===== config.mk =====
export PLATFORM = asap7
export DESIGN_NAME = mmio_controller
export DESIGN_NICKNAME = d
export VERILOG_FILES = /design/src/rtl/mmio_pkg.sv /design/src/rtl/mmio_controller_key_fifo.sv /design/src/rtl/mmio_controller.sv
export SDC_FILE = /design/constraint.sdc
export NUM_CORES = 1
export LEC_CHECK = 0
export BUFFER_PORTS_ARGS = -buffer_cell BUFx2_ASAP7_75t_R
export CAP_MARGIN = 20
export CORE_ASPECT_RATIO = 1.25
export CORE_MARGIN = 0.75
export CORE_UTILIZATION = 25
export CORNER = BC
export DETAILED_ROUTE_END_ITERATION = 10
export SYNTH_ARGS = -nofsm -noshare
export SYNTH_HDL_FRONTEND = slang
export SYNTH_HIERARCHICAL = 1
export SYNTH_MINIMUM_KEEP_SIZE = 0
export SYNTH_SLANG_ARGS = --single-unit

===== constraint.sdc =====
# times in ps, capacitances in fF
create_clock -name clock -period 450 [get_ports clock]
set_input_delay 22.5 -clock clock [delete_from_list [all_inputs] [get_ports clock]]
set_output_delay 22.5 -clock clock [all_outputs]
set_load 0.5 [all_outputs]

===== src/rtl/mmio_pkg.sv =====
// Shared definitions for the memory-mapped I/O controller: register word
// offsets relative to IO_BASE and the read-data source select encoding.
package mmio_pkg;

    localparam logic [31:0] MMIO_SW       = 32'd0;
    localparam logic [31:0] MMIO_LED      = 32'd1;
    localparam logic [31:0] MMIO_KEY_STAT = 32'd2;
    localparam logic [31:0] MMIO_KEY_DATA = 32'd3;
    localparam logic [31:0] MMIO_TONE     = 32'd4;
    localparam logic [31:0] MMIO_LAST     = 32'd4;

    // Which source drives q_dmem in the cycle after a load
    typedef enum logic [1:0] {
        SEL_RAM,
        SEL_IO,
        SEL_ZERO
    } mmio_sel_t;

endpackage


===== src/rtl/mmio_controller_key_fifo.sv =====
// Circular scancode FIFO with a separate occupancy count and a sticky
// overflow flag. Only elaborated when MMIO_KEY_FIFO_EN is defined, so the
// default build carries no unused module.
`ifdef MMIO_KEY_FIFO_EN
module key_fifo #(
    parameter int unsigned DEPTH = 8,
    parameter int unsigned WIDTH = 8
) (
    input  logic                       clock,
    input  logic                       reset,
    input  logic                       push,
    input  logic [WIDTH-1:0]           din,
    input  logic                       pop,
    output logic [WIDTH-1:0]           dout,
    output logic [$clog2(DEPTH):0]     count,
    output logic                       empty,
    output logic                       full,
    output logic                       overflow,
    input  logic                       clr_ovf
);

    localparam int unsigned AW = $clog2(DEPTH);
    localparam int unsigned CW = AW + 1;

    logic [WIDTH-1:0] mem_q [DEPTH];
    logic [WIDTH-1:0] mem_d [DEPTH];
    logic [AW-1:0]    wr_ptr_q, wr_ptr_d;
    logic [AW-1:0]    rd_ptr_q, rd_ptr_d;
    logic [CW-1:0]    count_q, count_d;
    logic             ovf_q, ovf_d;
    logic             do_push, do_pop;

    assign empty    = (count_q == '0);
    assign full     = (count_q == CW'(DEPTH));
    assign count    = count_q;
    assign overflow = ovf_q;
    assign dout     = mem_q[rd_ptr_q];

    // Pop needs data; push while full is accepted only if a pop frees a slot
    always_comb begin
        do_pop   = pop & ~empty;
        do_push  = push & (~full | do_pop);
        wr_ptr_d = do_push ? wr_ptr_q + AW'(1) : wr_ptr_q;
        rd_ptr_d = do_pop  ? rd_ptr_q + AW'(1) : rd_ptr_q;
        count_d  = count_q;
        if (do_push && !do_pop) count_d = count_q + CW'(1);
        if (do_pop && !do_push) count_d = count_q - CW'(1);
        // A drop in the same cycle as a status read must not be lost
        ovf_d = ovf_q;
        if (clr_ovf)                    ovf_d = 1'b0;
        if (push && full && !do_pop)    ovf_d = 1'b1;
        mem_d = mem_q;
        if (do_push) mem_d[wr_ptr_q] = din;
    end

    // Pointer, count and flag state
    always_ff @(posedge clock) begin
        if (reset) begin
            wr_ptr_q <= '0;
            rd_ptr_q <= '0;
            count_q  <= '0;
            ovf_q    <= 1'b0;
        end else begin
            wr_ptr_q <= wr_ptr_d;
            rd_ptr_q <= rd_ptr_d;
            count_q  <= count_d;
            ovf_q    <= ovf_d;
        end
    end

    // Entry storage, no reset needed since empty gates reads
    always_ff @(posedge clock) begin
        mem_q <= mem_d;
    end

endmodule
`endif


===== src/rtl/mmio_controller.sv =====
// Memory-mapped I/O controller: routes processor data accesses to RAM or to
// the SW / LED / KEY_STAT / KEY_DATA / TONE registers, returning load data
// with one cycle of latency. Define MMIO_KEY_FIFO_EN to build the PS/2
// scancode FIFO; without it KEY_STAT reads as empty and KEY_DATA as zero.
module mmio_controller
    import mmio_pkg::*;
#(
    parameter int unsigned KEY_DEPTH = 8,
    parameter int unsigned IO_BASE   = 4096
) (
    input  logic        clock,
    input  logic        reset,
    input  logic [31:0] address_dmem,
    input  logic [31:0] data,
    input  logic        wren,
    input  logic        rden,
    output logic [31:0] q_dmem,
    output logic [11:0] ram_addr,
    output logic        ram_wEn,
    output logic [31:0] ram_dataIn,
    input  logic [31:0] ram_dataOut,
    input  logic [15:0] SW,
    output logic [15:0] LED,
    output logic [7:0]  tone,
    input  logic        key_valid,
    input  logic [7:0]  key_code
);

    localparam logic [31:0] IO_BASE_W = 32'(IO_BASE);
    localparam int unsigned CW        = $clog2(KEY_DEPTH) + 1;

    logic [15:0] sw_m_q, sw_m_d;
    logic [15:0] sw_sync_q, sw_sync_d;
    logic [15:0] led_q, led_d;
    logic [7:0]  tone_q, tone_d;
    mmio_sel_t   sel_q, sel_d;
    logic [31:0] rd_q, rd_d;

    logic        is_ram, is_io, rd_access;
    logic [31:0] offset;
    logic        key_pop, key_clr_ovf;
    logic [CW-1:0] key_count;
    logic        key_empty, key_ovf;
    logic [7:0]  key_dout;
    logic [31:0] key_stat;

    assign ram_addr   = address_dmem[11:0];
    assign ram_dataIn = data;
    assign ram_wEn    = wren & is_ram;
    assign LED        = led_q;
    assign tone       = tone_q;

    // Address decode; a simultaneous store wins and suppresses the load
    always_comb begin
        is_ram      = (address_dmem < IO_BASE_W);
        offset      = address_dmem - IO_BASE_W;
        is_io       = !is_ram && (offset <= MMIO_LAST);
        rd_access   = rden & ~wren;
        key_pop     = rd_access & is_io & (offset == MMIO_KEY_DATA);
        key_clr_ovf = rd_access & is_io & (offset == MMIO_KEY_STAT);
    end

`ifdef MMIO_KEY_FIFO_EN
    logic key_full;
    logic unused_key_full;

    key_fifo #(
        .DEPTH(KEY_DEPTH),
        .WIDTH(8)
    ) u_key_fifo (
        .clock    (clock),
        .reset    (reset),
        .push     (key_valid),
        .din      (key_code),
        .pop      (key_pop),
        .dout     (key_dout),
        .count    (key_count),
        .empty    (key_empty),
        .full     (key_full),
        .overflow (key_ovf),
        .clr_ovf  (key_clr_ovf)
    );

    assign unused_key_full = key_full;
`else
    logic unused_key;

    assign key_count  = '0;
    assign key_empty  = 1'b1;
    assign key_ovf    = 1'b0;
    assign key_dout   = '0;
    assign unused_key = ^{key_valid, key_code, key_pop, key_clr_ovf};
`endif

    // KEY_STAT word: {..0, overflow, empty, count}
    always_comb begin
        key_stat         = '0;
        key_stat[CW-1:0] = key_count;
        key_stat[CW]     = key_empty;
        key_stat[CW+1]   = key_ovf;
    end

    // Next-state for synchronizer, writable registers and the read pipeline
    always_comb begin
        sw_m_d    = SW;
        sw_sync_d = sw_m_q;
        led_d     = led_q;
        tone_d    = tone_q;
        if (wren && is_io && offset == MMIO_LED)  led_d  = data[15:0];
        if (wren && is_io && offset == MMIO_TONE) tone_d = data[7:0];

        sel_d = SEL_ZERO;
        rd_d  = '0;
        if (rd_access) begin
            if (is_ram) begin
                sel_d = SEL_RAM;
            end else if (is_io) begin
                sel_d = SEL_IO;
                case (offset)
                    MMIO_SW:       rd_d = {16'b0, sw_sync_q};
                    MMIO_LED:      rd_d = {16'b0, led_q};
                    MMIO_KEY_STAT: rd_d = key_stat;
                    MMIO_KEY_DATA: rd_d = key_empty ? '0 : {24'b0, key_dout};
                    MMIO_TONE:     rd_d = {24'b0, tone_q};
                    default:       rd_d = '0;
                endcase
            end
        end
    end

    // Register update with synchronous reset
    always_ff @(posedge clock) begin
        if (reset) begin
            sw_m_q    <= '0;
            sw_sync_q <= '0;
            led_q     <= '0;
            tone_q    <= '0;
            sel_q     <= SEL_ZERO;
            rd_q      <= '0;
        end else begin
            sw_m_q    <= sw_m_d;
            sw_sync_q <= sw_sync_d;
            led_q     <= led_d;
            tone_q    <= tone_d;
            sel_q     <= sel_d;
            rd_q      <= rd_d;
        end
    end

    // Load data mux; RAM data already arrives one cycle late
    always_comb begin
        case (sel_q)
            SEL_RAM: q_dmem = ram_dataOut;
            SEL_IO:  q_dmem = rd_q;
            default: q_dmem = '0;
        endcase
    end

endmodule


===== asap7_excerpts/config.mk =====
# From asap7/config.mk (excerpt)
# A value set with ?= is a default, which the design's own settings replace.
export DONT_USE_CELLS          = *x1p*_ASAP7* *xp*_ASAP7*
export DONT_USE_CELLS          += SDF* ICG*
export PLACE_DENSITY ?= 0.60
export MIN_ROUTING_LAYER       ?= M2
export MIN_CLK_ROUTING_LAYER   ?= M4
export MAX_ROUTING_LAYER       ?= M7

===== asap7_excerpts/tech.lef =====
# From asap7/lef/asap7_tech_1x_201209.lef (excerpt)
LAYER M1
  TYPE ROUTING ;
  DIRECTION VERTICAL ;
  PITCH 0.036 ;
  WIDTH 0.018 ;
END M1
LAYER M2
  TYPE ROUTING ;
  DIRECTION HORIZONTAL ;
  WIDTH 0.018 ;
  PITCH 0.045 0.036 ;
END M2
LAYER M3
  TYPE ROUTING ;
  DIRECTION VERTICAL ;
  PITCH 0.036 ;
  WIDTH 0.018 ;
END M3
LAYER M4
  TYPE ROUTING ;
  DIRECTION HORIZONTAL ;
  PITCH 0.048 ;
  WIDTH 0.024 ;
END M4
LAYER M5
  TYPE ROUTING ;
  DIRECTION VERTICAL ;
  PITCH 0.048 ;
  WIDTH 0.024 ;
END M5
LAYER M6
  TYPE ROUTING ;
  DIRECTION HORIZONTAL ;
  PITCH 0.064 ;
  WIDTH 0.032 ;
END M6
LAYER M7
  TYPE ROUTING ;
  DIRECTION VERTICAL ;
  PITCH 0.064 ;
  WIDTH 0.032 ;
  TYPE ROUTING ;
  DIRECTION VERTICAL ;
END M7
# From asap7/lef/asap7sc7p5t_28_R_1x_220121a.lef (excerpt)
SITE asap7sc7p5t
  CLASS CORE ;
  SIZE 0.054 BY 0.270 ;
END asap7sc7p5t

===== asap7_excerpts/setRC.tcl =====
# From asap7/setRC.tcl (excerpt)
# kohm/um and fF/um, for estimates until the routed wires are extracted.
set_layer_rc -layer M2 -resistance 4.62311E-02 -capacitance 1.84542E-01
set_layer_rc -layer M3 -resistance 3.63251E-02 -capacitance 1.53955E-01
set_layer_rc -layer M4 -resistance 2.03083E-02 -capacitance 1.89434E-01
set_layer_rc -layer M5 -resistance 1.93005E-02 -capacitance 1.71593E-01
set_layer_rc -layer M6 -resistance 1.18619E-02 -capacitance 1.76146E-01
set_layer_rc -layer M7 -resistance 1.25311E-02 -capacitance 1.47030E-01
set_wire_rc -signal -resistance 3.23151E-02 -capacitance 1.73323E-01
set_wire_rc -clock -resistance 5.13971E-02 -capacitance 1.44549E-01

===== asap7_excerpts/cells.lib =====
/* Parts of the Liberty data used for synthesis and timing (excerpt, values as in the source).
   Cells: for some kinds of gate, the type with the most instances after synthesis (run 1). Some
   cells of the worst setup path after layout (run 1) are included. Some of that path's arcs have
   their delay table, with only the index points near the path's slews and loads. Where several
   tables fit an arc's edges, the slowest sets its delay; tables that set no delay on this path are
   left out. Further tables are examples, with their first few index points only. Units and nominal
   conditions, the same in each file, are given once. Everything else is left out. */
/* asap7/lib/NLDM/asap7sc7p5t_INVBUF_RVT_FF_nldm_220122.lib.gz */
library (asap7sc7p5t_INVBUF_RVT_FF_nldm_211120) {
  delay_model : table_lookup;
  capacitive_load_unit (1,ff);
  leakage_power_unit : "1pW";
  time_unit : "1ps";
  voltage_unit : "1V";
  nom_temperature : 0;
  nom_voltage : 0.77;
  operating_conditions (PVT_0P77V_0C) {
    process : 1;
    temperature : 0;
    voltage : 0.77;
  }
  lu_table_template (delay_template_7x7_x1) {
    variable_1 : input_net_transition;
    variable_2 : total_output_net_capacitance;
  }
  power_lut_template (power_template_7x7_x1) {
    variable_1 : input_transition_time;
    variable_2 : total_output_net_capacitance;
  }
  cell (BUFx2_ASAP7_75t_R) {
    area : 0.0729;
    leakage_power () {
      value : 86.9786;
    }
    pin (Y) {
      direction : output;
      function : "A";
      timing () {
        related_pin : "A";
        timing_sense : positive_unate;
        timing_type : combinational;
        cell_rise (delay_template_7x7_x1) {
          index_1 ("10, 20");
          index_2 ("1.44, 2.88");
          values ( \
            "14.375, 16.6819", \
            "17.1077, 19.4002" \
          );
        }
      }
      internal_power () {
        related_pin : "A";
        rise_power (power_template_7x7_x1) {
          index_1 ("5, 10");
          index_2 ("1.44, 2.88");
          values ( \
            "0.225307, 0.235589", \
            "0.218563, 0.227516" \
          );
        }
      }
    }
    pin (A) {
      direction : input;
      capacitance : 0.577042;
      rise_capacitance : 0.577042;
      fall_capacitance : 0.576706;
    }
  }
  cell (INVx1_ASAP7_75t_R) {
    area : 0.04374;
    leakage_power () {
      value : 32.6162;
    }
    pin (Y) {
      direction : output;
      function : "!A";
      timing () {
        related_pin : "A";
        timing_sense : negative_unate;
        timing_type : combinational;
        cell_fall (delay_template_7x7_x1) {
          index_1 ("80, 160, 320");
          index_2 ("23.04, 46.08");
          values ( \
            "80.1167, 133.667", \
            "104.651, 159.314", \
            "137.12, 207.424" \
          );
        }
      }
    }
    pin (A) {
      direction : input;
      capacitance : 0.683716;
      rise_capacitance : 0.683678;
      fall_capacitance : 0.683716;
    }
  }
}
/* asap7/lib/NLDM/asap7sc7p5t_OA_RVT_FF_nldm_211120.lib.gz */
library (asap7sc7p5t_OA_RVT_FF_nldm_211120) {
  lu_table_template (delay_template_7x7_x1) {
    variable_1 : input_net_transition;
    variable_2 : total_output_net_capacitance;
  }
  cell (OA211x2_ASAP7_75t_R) {
    area : 0.11664;
    pin (Y) {
      direction : output;
      function : "(A1 * B * C) + (A2 * B * C)";
      timing () {
        related_pin : "B";
        timing_sense : positive_unate;
        timing_type : combinational;
        when : "(A1 * !A2 * C)";
        cell_rise (delay_template_7x7_x1) {
          index_1 ("20, 40");
          index_2 ("1.44, 2.88");
          values ( \
            "23.1398, 26.0131", \
            "26.4805, 29.3783" \
          );
        }
      }
    }
    pin (A1) {
      direction : input;
      capacitance : 0.541166;
      rise_capacitance : 0.536639;
      fall_capacitance : 0.541166;
    }
    pin (A2) {
      direction : input;
      capacitance : 0.570419;
      rise_capacitance : 0.570067;
      fall_capacitance : 0.570419;
    }
    pin (B) {
      direction : input;
      capacitance : 0.437017;
      rise_capacitance : 0.437017;
      fall_capacitance : 0.430291;
    }
    pin (C) {
      direction : input;
      capacitance : 0.447261;
      rise_capacitance : 0.447261;
      fall_capacitance : 0.439142;
    }
  }
}
/* asap7/lib/NLDM/asap7sc7p5t_SIMPLE_RVT_FF_nldm_211120.lib.gz */
library (asap7sc7p5t_SIMPLE_RVT_FF_nldm_250407) {
  lu_table_template (delay_template_7x7) {
    variable_1 : input_net_transition;
    variable_2 : total_output_net_capacitance;
  }
  cell (NAND2x1_ASAP7_75t_R) {
    area : 0.08748;
    pin (Y) {
      direction : output;
      function : "(!A) + (!B)";
      timing () {
        related_pin : "A";
        timing_sense : negative_unate;
        timing_type : combinational;
        cell_rise (delay_template_7x7) {
          index_1 ("40, 80, 160");
          index_2 ("0.72, 1.44");
          values ( \
            "16.4925, 19.5726", \
            "22.6271, 26.6672", \
            "31.9254, 37.2873" \
          );
        }
      }
    }
    pin (A) {
      direction : input;
      capacitance : 1.07898;
      rise_capacitance : 1.07898;
      fall_capacitance : 1.04531;
    }
    pin (B) {
      direction : input;
      capacitance : 1.08055;
      rise_capacitance : 1.07894;
      fall_capacitance : 1.08055;
    }
  }
}
/* asap7/lib/NLDM/asap7sc7p5t_SEQ_RVT_FF_nldm_220123.lib */
library (asap7sc7p5t_SEQ_RVT_FF_nldm_220123) {
  lu_table_template (delay_template_7x7) {
    variable_1 : input_net_transition;
    variable_2 : total_output_net_capacitance;
  }
  power_lut_template (passive_power_template_7x1) {
    variable_1 : input_transition_time;
  }
  cell (DFFHQNx1_ASAP7_75t_R) {
    area : 0.2916;
    leakage_power () {
      value : 150.698;
    }
    pin (QN) {
      direction : output;
      function : "IQN";
      timing () {
        related_pin : "CLK";
        timing_sense : non_unate;
        timing_type : rising_edge;
        cell_rise (delay_template_7x7) {
          index_1 ("10, 20");
          index_2 ("11.52, 23.04");
          values ( \
            "69.1807, 99.5755", \
            "71.7458, 102.15" \
          );
        }
      }
    }
    pin (CLK) {
      direction : input;
      capacitance : 0.52201;
      rise_capacitance : 0.517449;
      fall_capacitance : 0.52201;
      internal_power () {
        when : "(!D * !QN)";
        fall_power (passive_power_template_7x1) {
          index_1 ("5, 10, 20");
          values ( \
            "0.729938, 0.724046, 0.718802" \
          );
        }
      }
    }
    pin (D) {
      direction : input;
      capacitance : 0.62135;
      rise_capacitance : 0.62135;
      fall_capacitance : 0.619256;
    }
    ff (IQN,IQNN) {
      clocked_on : "CLK";
      next_state : "!D";
    }
  }
}

Yosys cells after proc, flatten, opt, wreduce, memory -nomap -nowiden
Index checks and enable logic that the tools add are counted.
{ "op_classes": {"shift": 0, "n_reduce_logical": 10, "mul": 0, "bitwise": 5, "div": 0, "addsub": 1, "eq_ne": 4, "mux": 4, "magnitude_cmp": 2} }
{ "op_table": {"columns": ["op", "n"], "rows": [
  ["$pmux W16 S4", 1],
  ["$pmux W32 S2", 1],
  ["$eq A32 B1 Y1 const B", 1],
  ["$eq A32 B2 Y1 const B", 1],
  ["$eq A32 B3 Y1 const B", 1],
  ["$le A32 B3 Y1 const B", 1],
  ["$logic_not A32 Y1", 1],
  ["$lt A32 B13 Y1 const B", 1],
  ["$sub A32 B13 Y32 const B", 1],
  ["$logic_and A1 B1 Y1", 4],
  ["$mux W2", 2],
  ["$reduce_or A4 Y1", 1],
  ["$not A1 Y1", 3],
  ["$reduce_or A3 Y1", 1],
  ["$and A1 B1 Y1", 2],
  ["$eq A2 B1 Y1 const B", 1],
  ["$logic_not A2 Y1", 1],
  ["$reduce_or A2 Y1", 1],
  ["$logic_not A1 Y1", 1]
]} }
{ "totals": {"latchBits": 0, "n_memories": 0, "mem_bits_ro": 0, "register_bits": 90, "ramBits": 0, "out_inout_bits": 101} }

Longest topological paths before layout
Gate-level depths: netlist (run 1).
{ "logic_depth": {"depth_word": 5, "mapped_depth": 8, "mapped_depth_nobuf": 5} }

Worst setup path after synthesis (run 1)
OpenSTA, ideal clock, no wires.
{ "synth_timing": {"kind": "input to register", "startpoint": "in address_dmem[5]", "endpoint": "reg rd_q[10]", "setup_slack_ps": 246.7, "n_path_buf": 3, "required_time_ps": 434.6, "cell_stages": 8, "t_arrival_ps": 187.9, "setup_time_ps": 15.4, "path_cell_list": "OR4x1 OR5x1 BUFx3 OR3x2 AO211x2 BUFx6f BUFx12f AOI21x1"} }
{ "synth_between": {"elab_chain_len": 5, "elab_cells_between_ends": 12, "cone_classes": "add/sub (1); order compare (2); eq/ne (3); mux (1); bitwise (1); reduce/logical (4)"} }
{ "synth_rtl": {"columns": ["element", "line", "source"], "rows": [
  ["start, declared", "mmio_controller.sv:13", "input logic [31:0] address_dmem,"],
  ["$sub A32 B13 Y32 or $lt A32 B13 Y1 (tied branches)", "mmio_controller.sv:56, mmio_controller.sv:55", null],
  ["$le A32 B3 Y1 or $logic_not A1 Y1 (tied branches)", "mmio_controller.sv:57", "is_io = !is_ram && (offset <= MMIO_LAST);"],
  ["$logic_and A1 B1 Y1", "mmio_controller.sv:57", null],
  ["$not A1 Y1 (no line)", null, null],
  ["$reduce_or A4 Y1 (no line)", null, null],
  ["end signal, assigned", "mmio_controller.sv:146", "rd_q <= rd_d;"],
  ["end, declared", "mmio_controller.sv:37", "logic [31:0] rd_q, rd_d;"]
]} }
Several ways; a longest one is shown, not always the timed one.
A chain may end at the register's enable or synchronous reset.

Final worst setup path (run 1)
{ "layout_timing": {"startpoint": "reg sel_q[0]", "endpoint": "out q_dmem[10]"} }
{ "layout_between": {"elab_chain_len": 2, "elab_cells_between_ends": 3, "cone_classes": "eq/ne (1); mux (1); reduce/logical (1)"} }
{ "layout_rtl": {"columns": ["element", "line", "source"], "rows": [
  ["start, declared", "mmio_controller.sv:36", "mmio_sel_t sel_q, sel_d;"],
  ["start signal, assigned", "mmio_controller.sv:145", "sel_q <= sel_d;"],
  ["$eq A2 B1 Y1 or $logic_not A2 Y1 (tied branches)", "mmio_controller.sv:152", "case (sel_q)"],
  ["$pmux W32 S2 (*)", "mmio_controller.sv:152", null],
  ["end, declared", "mmio_controller.sv:17", "output logic [31:0] q_dmem,"]
]} }
Mark *: on every way between the ends. The rest lies on a longest branch, timed or not.

Use of the excerpt's cells after synthesis (run 1)
{ "synth_cells_by_type": {"columns": ["cell_type", "n", "total_area_um2"], "rows": [
  ["DFFHQNx1", 74, 21.578],
  ["BUFx2", 70, 5.103],
  ["INVx1", 40, 1.750],
  ["NAND2x1", 17, 1.487],
  ["OA211x2", 16, 1.866],
  ["types not in the excerpt (20)", 221, 22.526],
  ["total", 438, 54.310]
]} }

Cell delays on the worst setup path of the routed design (run 1)
Extracted parasitics: loads include the wires, and delays are computed at the effective capacitance, not at the whole load.
{ "layout_launch": {"kind": "register to output", "launch_clock_arrival_ps": 47.3} }
{ "layout_arcs": {"columns": ["cell_type", "arc", "edges", "input_wire_delay_ps", "input_slew_ps", "load_cap_fF", "cell_delay_ps"], "rows": [
  ["DFFHQNx1", "CLK->QN", "rise->rise", 0.0, 18.6, 12.38, 72.4],
  ["INVx1", "A->Y", "rise->fall", 2.7, 83.7, 28.41, 92.3],
  ["NAND2x1", "A->Y", "fall->rise", 2.8, 156.9, 0.71, 31.5],
  ["OA211x2", "B->Y", "rise->rise", 0.1, 31.5, 0.61, 23.4],
  ["BUFx2", "A->Y", "rise->rise", 0.0, 12.0, 0.60, 13.6]
]} }
{ "layout_path_end": {"t_arrival_ps": 286.2, "required_time_ps": 427.5, "setup_slack_ps": 141.3} }

==> results.sh, run 1 <==
export IMPL_slew_viol_final=0
export IMPL_cap_viol_max_count=0
export IMPL_grt_pass1_vias=4260
export IMPL_htree_levels=3
export IMPL_drive_gt1_frac=0.530
export IMPL_mostFrequentLayoutCells="BUFx2 (227), DFFHQNx1 (74), INVx1 (40)"
export IMPL_first_pass_iters=3
export IMPL_drc=0
export IMPL_start_util=0.254
export IMPL_rows=60
export IMPL_cts_root_buffer="BUFx4"
export IMPL_clock_latency_ps=48
export IMPL_startpoint_type="flop"
export IMPL_grt_max_degree=33
export IMPL_arrival_ps=286
export IMPL_syn_inst=438
export IMPL_wl_per_cell_um=1.84
export IMPL_dpl_hpwl_mm=1.08
export IMPL_dr_first_iter_drc_count=115
export IMPL_cts_buffers=9
export IMPL_path_cells="INVx1, NAND2x1, OA211x2, BUFx2"
export IMPL_peakVddDrop_v=0.00239
export IMPL_synth_cell_types=25
export IMPL_ctsHoldBuffers=43
export IMPL_hold_path_class="in2reg"
export IMPL_cts_sinks=74
export IMPL_cp_end_kind="output port"
export IMPL_ys_ff_latch=74
export IMPL_die_h_um=18.0
export IMPL_rsz0062_at_grt="no"
export IMPL_max_slew_margin=0.421
export IMPL_gp_congestion=0.562
export IMPL_mostFrequentLayoutCell="BUFx2"
export IMPL_clk_pin_slew_ps=19
export IMPL_instances_no_fill=726
export IMPL_port_buffer_count=184
export IMPL_power_density_nw_per_um2=7070
export IMPL_leakagePower_nw=42.8
export IMPL_drtAntennaViolNets=0
export IMPL_ys_warnings_count=32
export IMPL_finalSetupViolations=0
export IMPL_ys_seq_area_frac=0.397
export IMPL_hold_viol_final=0
export IMPL_worstSetupPathType="reg2out"
export IMPL_antennaDiodeCount=0
export IMPL_area_growth_pct=30.8
export IMPL_pin_count=226
export IMPL_fmax_ghz=3.24
export IMPL_setup_tns_ps=0
export IMPL_grt_ovfl_total=0
export IMPL_dpl_cell_count=667
export IMPL_die_area_sq_um=264
export IMPL_fillCellCount=1016
export IMPL_cp_required_ps=428
export IMPL_syn_num_nets=563
export IMPL_cpMaxStageDelayCell="INVx1"
export IMPL_cts_repair_resized=0
export IMPL_cts_path_max_buffers=2
export IMPL_die_x_um=14.7
export IMPL_post_route_period_util=0.686
export IMPL_cts_tree="built"
export IMPL_nNetsFinal=726
export IMPL_path_max_fanout=32
export IMPL_clock_skew_ps=3.21
export IMPL_syn_area_per_cell_sq_um=0.124
export IMPL_layout_min_cycle_time_ps=309
export IMPL_synth_area_sq_um=54.3
export IMPL_routed_wl_mm=1.33
export IMPL_vias_per_cell=5.93
export IMPL_core_area_sq_um=213
export IMPL_grt_pass1_wl_mm=2.04
export IMPL_vias=4307
export IMPL_grtUsageTotal=0.0604
export IMPL_outcome="completed"
export IMPL_cpPeakStageDelay_ps=92
export IMPL_postCtsSetupBuffers=0
export IMPL_tightest_slew_ps=185
[synth_stat cells, drive strengths merged]
master | n | area [sq um]
OR4 | 30 | 3.06
AND2 | 19 | 1.66
OA21 | 34 | 3.47
XNOR2 | 1 | 0.175
BUF | 76 | 5.86
NAND2 | 17 | 1.49
OA211 | 16 | 1.87
OR5 | 3 | 0.350
NOR3 | 2 | 0.321
AO211 | 1 | 0.233
OR2 | 5 | 0.437
OR3 | 24 | 2.11
AOI211 | 8 | 1.40
AND3 | 32 | 2.80
INV | 40 | 1.75
AO21 | 9 | 0.787
AND5 | 8 | 0.933
NOR2 | 22 | 1.92
AOI21 | 16 | 1.87
DFFHQN | 74 | 21.6
AO31 | 1 | 0.233
[report_power, final]
group	total [mW]	switching (mW)	internal, mW
logic	0.0528	0.0211	0.0317
clock network	0.197	0.0968	0.100
registers	0.252	0.00181	0.250
[registers in the layout, indices dropped and copies added (netlist names)]
name	count
LED	16
rd_q	16
sw_m_q	16
sw_sync_q	16
tone	8
sel_q	2
[stage by stage]
step / utilization / cell area (sq um) / hold WS [ps] / power (mW) / worst slack (ps)
2_1_floorplan: - / 54.3 / 24.7 / 0.286 / 247
3_3_place_gp: 0.307 / 65.4 / 33.5 / 0.306 / 185
3_5_place_dp: 0.307 / 65.4 / 33.2 / 0.306 / 182
4_1_cts: 0.333 / 71.1 / 0.603 / 0.505 / 140
5_1_grt: 0.333 / 71.1 / 0.424 / 0.515 / 124
6_report: 0.333 / 71.1 / 1.83 / 0.502 / 141
[worst max-delay path: cells and delay by family, from the launching register on]
kind	cells	cell delay, ps
AOI/OAI and AO/OA	1	23
buffers and inverters	2	106
DFF	1	72
and+or+nand+nor	1	31
[routing by layer]
metal,wire length [um],vias to the layer above,global-route usage
M7,0,-,0
M6,0,0,0.000243
M5,75,2,0.0264
M4,170,112,0.0277
M3,615,298,0.119
M2,472,2107,0.124
M1,-,1788,-
[layout make-up]
| type | count | area, sq um | area share |
|---|---|---|---|
| Clock inverter | 5 | 0.889 | 0.0125 |
| Multi-Input combinational cell | 248 | 25.1 | 0.354 |
| Sequential cell | 74 | 21.6 | 0.304 |
| Clock buffer | 11 | 1.59 | 0.0224 |
| Inverter | 40 | 1.75 | 0.0246 |
| Tap cell | 120 | 3.50 | 0.0492 |
| Timing Repair Buffer | 228 | 16.6 | 0.234 |
[path summary, 6_finish.rpt]
check                   from             to  slack [ps]  cells after the start
hold reg to reg   sw_m_q[11]  sw_sync_q[11]          30                      1
setup reg to reg      LED[6]        rd_q[6]         330                      4
setup / recovery    sel_q[0]     q_dmem[10]         141                      4
hold / removal       data[1]         LED[1]           2                      3
[cell families (layout without fill, tap and decap cells)]
kind of cell	after synthesis	in the layout	synth area share
AOI/OAI and AO/OA	85	85	0.181
xor gates and xnor gates	1	1	0.00322
buffers and inverters	116	284	0.140
DFF	74	74	0.397
and+or+nand+nor	162	162	0.278
(Power assumes the default switching activity.)
==> inputs of run 2 (changes only) <==
- clock period: 450 -> 250 ps (I/O delays scaled with it)
==> run 2 against run 1 <==
Net effect: register-to-register slack got worse by 200 ps; final cell count rose by 5.4%; first-iteration DRC count did not move; via count rose by 4.7%; combinational power rose by 100%; critical path type unchanged.
==> results.sh, run 2 (synthesis gave the netlist of run 1 again) <==
export IMPL_outcome="completed"
export IMPL_tightest_slew_ps=157
export IMPL_peakVddDrop_v=0.00383
export IMPL_core_area_sq_um=213
export IMPL_grt_ovfl_total=0
export IMPL_grt_util_m2=0.122
export IMPL_arrival_ps=215
export IMPL_vias_per_cell=5.90
export IMPL_path_max_fanout=32
export IMPL_final_area_sq_um=73.9
export IMPL_hold_path_end="rd_q[7]"
export IMPL_cp_end_kind="output port"
export IMPL_pin_count=226
export IMPL_regArea_sq_um=21.6
export IMPL_antennaDiodeCount=0
export IMPL_grt_pass1_wl_mm=2.09
export IMPL_cp_required_ps=238
export IMPL_clock_latency_ps=48
export IMPL_dpl_hpwl_mm=1.09
export IMPL_layout_min_cycle_time_ps=227
export IMPL_routed_wl_mm=1.36
export IMPL_p_total_uw=920
export IMPL_max_slew_margin=0.510
export IMPL_mostFrequentLayoutCell="BUFx2"
export IMPL_r2r_slack_ps=130
export IMPL_crit_family="flip-flops"
export IMPL_worst_r2r_startpoint="LED[7]"
export IMPL_cts_buffers=9
export IMPL_path_cells="OA211x2, BUFx2"
export IMPL_clk_pin_slew_ps=19
export IMPL_hold_ws_ps=1.31
export IMPL_grtUsageTotal=0.0619
export IMPL_utilization=0.346
export IMPL_slew_viol_final=0
export IMPL_cts_repair_resized=0
export IMPL_fmax_ghz=4.40
export IMPL_cts_root_buffer="BUFx4"
export IMPL_finalSetupViolations=0
export IMPL_die_x_um=14.7
export IMPL_area_growth_pct=36.0
export IMPL_mostFrequentLayoutCells="BUFx2 (260), DFFHQNx1 (74), INVx1 (40)"
export IMPL_cell_internal_pwr_uw=698
export IMPL_use_m3=0.125
export IMPL_port_buffer_count=184
export IMPL_hold_path_class="in2reg"
export IMPL_hold_viol_final=0
export IMPL_vias=4511
export IMPL_hold_start="address_dmem[1]"
export IMPL_drc=0
export IMPL_grt_max_degree=45
export IMPL_cts_tree="built"
export IMPL_cap_viol_max_count=0
export IMPL_first_pass_iters=4
export IMPL_nNetsFinal=765
export IMPL_clock_skew_ps=2.60
export IMPL_die_area_sq_um=264
export IMPL_pwr_share_clk=0.391
export IMPL_cts_sinks=74
export IMPL_grt_pass1_vias=4451
export IMPL_die_h_um=18.0
export IMPL_startpoint_type="flop"
export IMPL_cpPeakStageDelay_ps=88
export IMPL_multiInputGateArea_sq_um=25.1
export IMPL_rsz0062_at_grt="no"
export IMPL_p_seq_frac=0.493
export IMPL_drive_gt1_frac=0.558
export IMPL_power_density_nw_per_um2=12500
export IMPL_r2r_cells=4
export IMPL_cts_path_max_buffers=2
export IMPL_top_usage_layer="M3"
export IMPL_post_route_period_util=0.908
export IMPL_pwr_share_comb=0.116
export IMPL_fillCellCount=1048
export IMPL_placed_area_sq_um=66.0
export IMPL_startpoint="sel_q[1]"
export IMPL_start_util=0.254
export IMPL_regToRegEndpoint="rd_q[7]"
export IMPL_cpMaxStageDelayCell="DFFHQNx1"
export IMPL_leakagePower_nw=45.1
export IMPL_switchingPower_uw=222
export IMPL_htree_levels=3
export IMPL_gp_congestion=0.551
export IMPL_swShare=0.242
export IMPL_rows=60
export IMPL_drtAntennaViolNets=0
export IMPL_setup_tns_ps=0
export IMPL_crit_buf_inv=1
export IMPL_worstHoldPathCells=4
export IMPL_worstSetupPathType="reg2out"
export IMPL_gr_usage_m4=0.0268
export IMPL_wl_per_cell_um=1.78
export IMPL_dr_first_iter_drc_count=115
==> run 2: cell types whose count changed in the layout (fill, tap and decap cells not counted), sizes merged <==
| cell | change |
|---|---|
| BUF | +39 |
| CKINVDC | -1 |
| INV | +1 |
==> run 2: cell type report <==
cell class	count	share of cell area
Inverter	40	0.0237
Clock inverter	5	0.00967
Clock buffer	11	0.0215
Sequential cell	74	0.292
Timing Repair Buffer	267	0.266
Tap cell	120	0.0474
Multi-Input combinational cell	248	0.340
==> run 2: power by group through the flow <==
stage / clock [mW] / sequential (mW) / combinational (mW)
6_report: 0.360 / 0.454 / 0.107
5_1_grt: 0.375 / 0.454 / 0.112
4_1_cts: 0.363 / 0.454 / 0.107
3_5_place_dp: 0 / 0.470 / 0.0816
3_3_place_gp: 0 / 0.470 / 0.0809
2_1_floorplan: 0 / 0.470 / 0.0441
==> run 2: worst max-delay path by stage <==
stage	to	slack [ps]	cells past startpoint
finish	q_dmem[14]	23	2
detailed placement	LED[12]	16	6
floorplan	rd_q[10]	57	8
CTS	q_dmem[14]	21	2
global route	q_dmem[14]	12	2
global placement	LED[12]	20	6
==> run 2: repair_timing <==
| action | 4_1_cts | 5_1_grt |
|---|---|---|
| endpoints found under the hold margin | 43 | 0 |
| hold buffers | 76 | 0 |
| setup buffers | 0 | 0 |
==> run 2: metrics by stage <==
| step | instances | setup WS, ps |
|---|---|---|
| 6_report | 765 | 23.0 |
| 5_1_grt | 765 | 11.7 |
| 4_1_cts | 765 | 21.1 |
| 3_5_place_dp | 673 | 15.8 |
| 3_3_place_gp | 673 | 20.0 |
| 2_1_floorplan | 438 | 56.7 |
==> run 2: worst reg2reg max path, stage delays in order (launching register included) <==
cell and delay (ps):
DFFHQNx1 40, AND2x2 18, AO21x1 15, OR4x1 28, AOI21x1 9
==> run 2: layer usage <==
metal / up-vias / wire [um]
M7: - / 0
M6: 0 / 0
M5: 2 / 78
M4: 117 / 164
M3: 268 / 652
M2: 2258 / 467
M1: 1866 / -
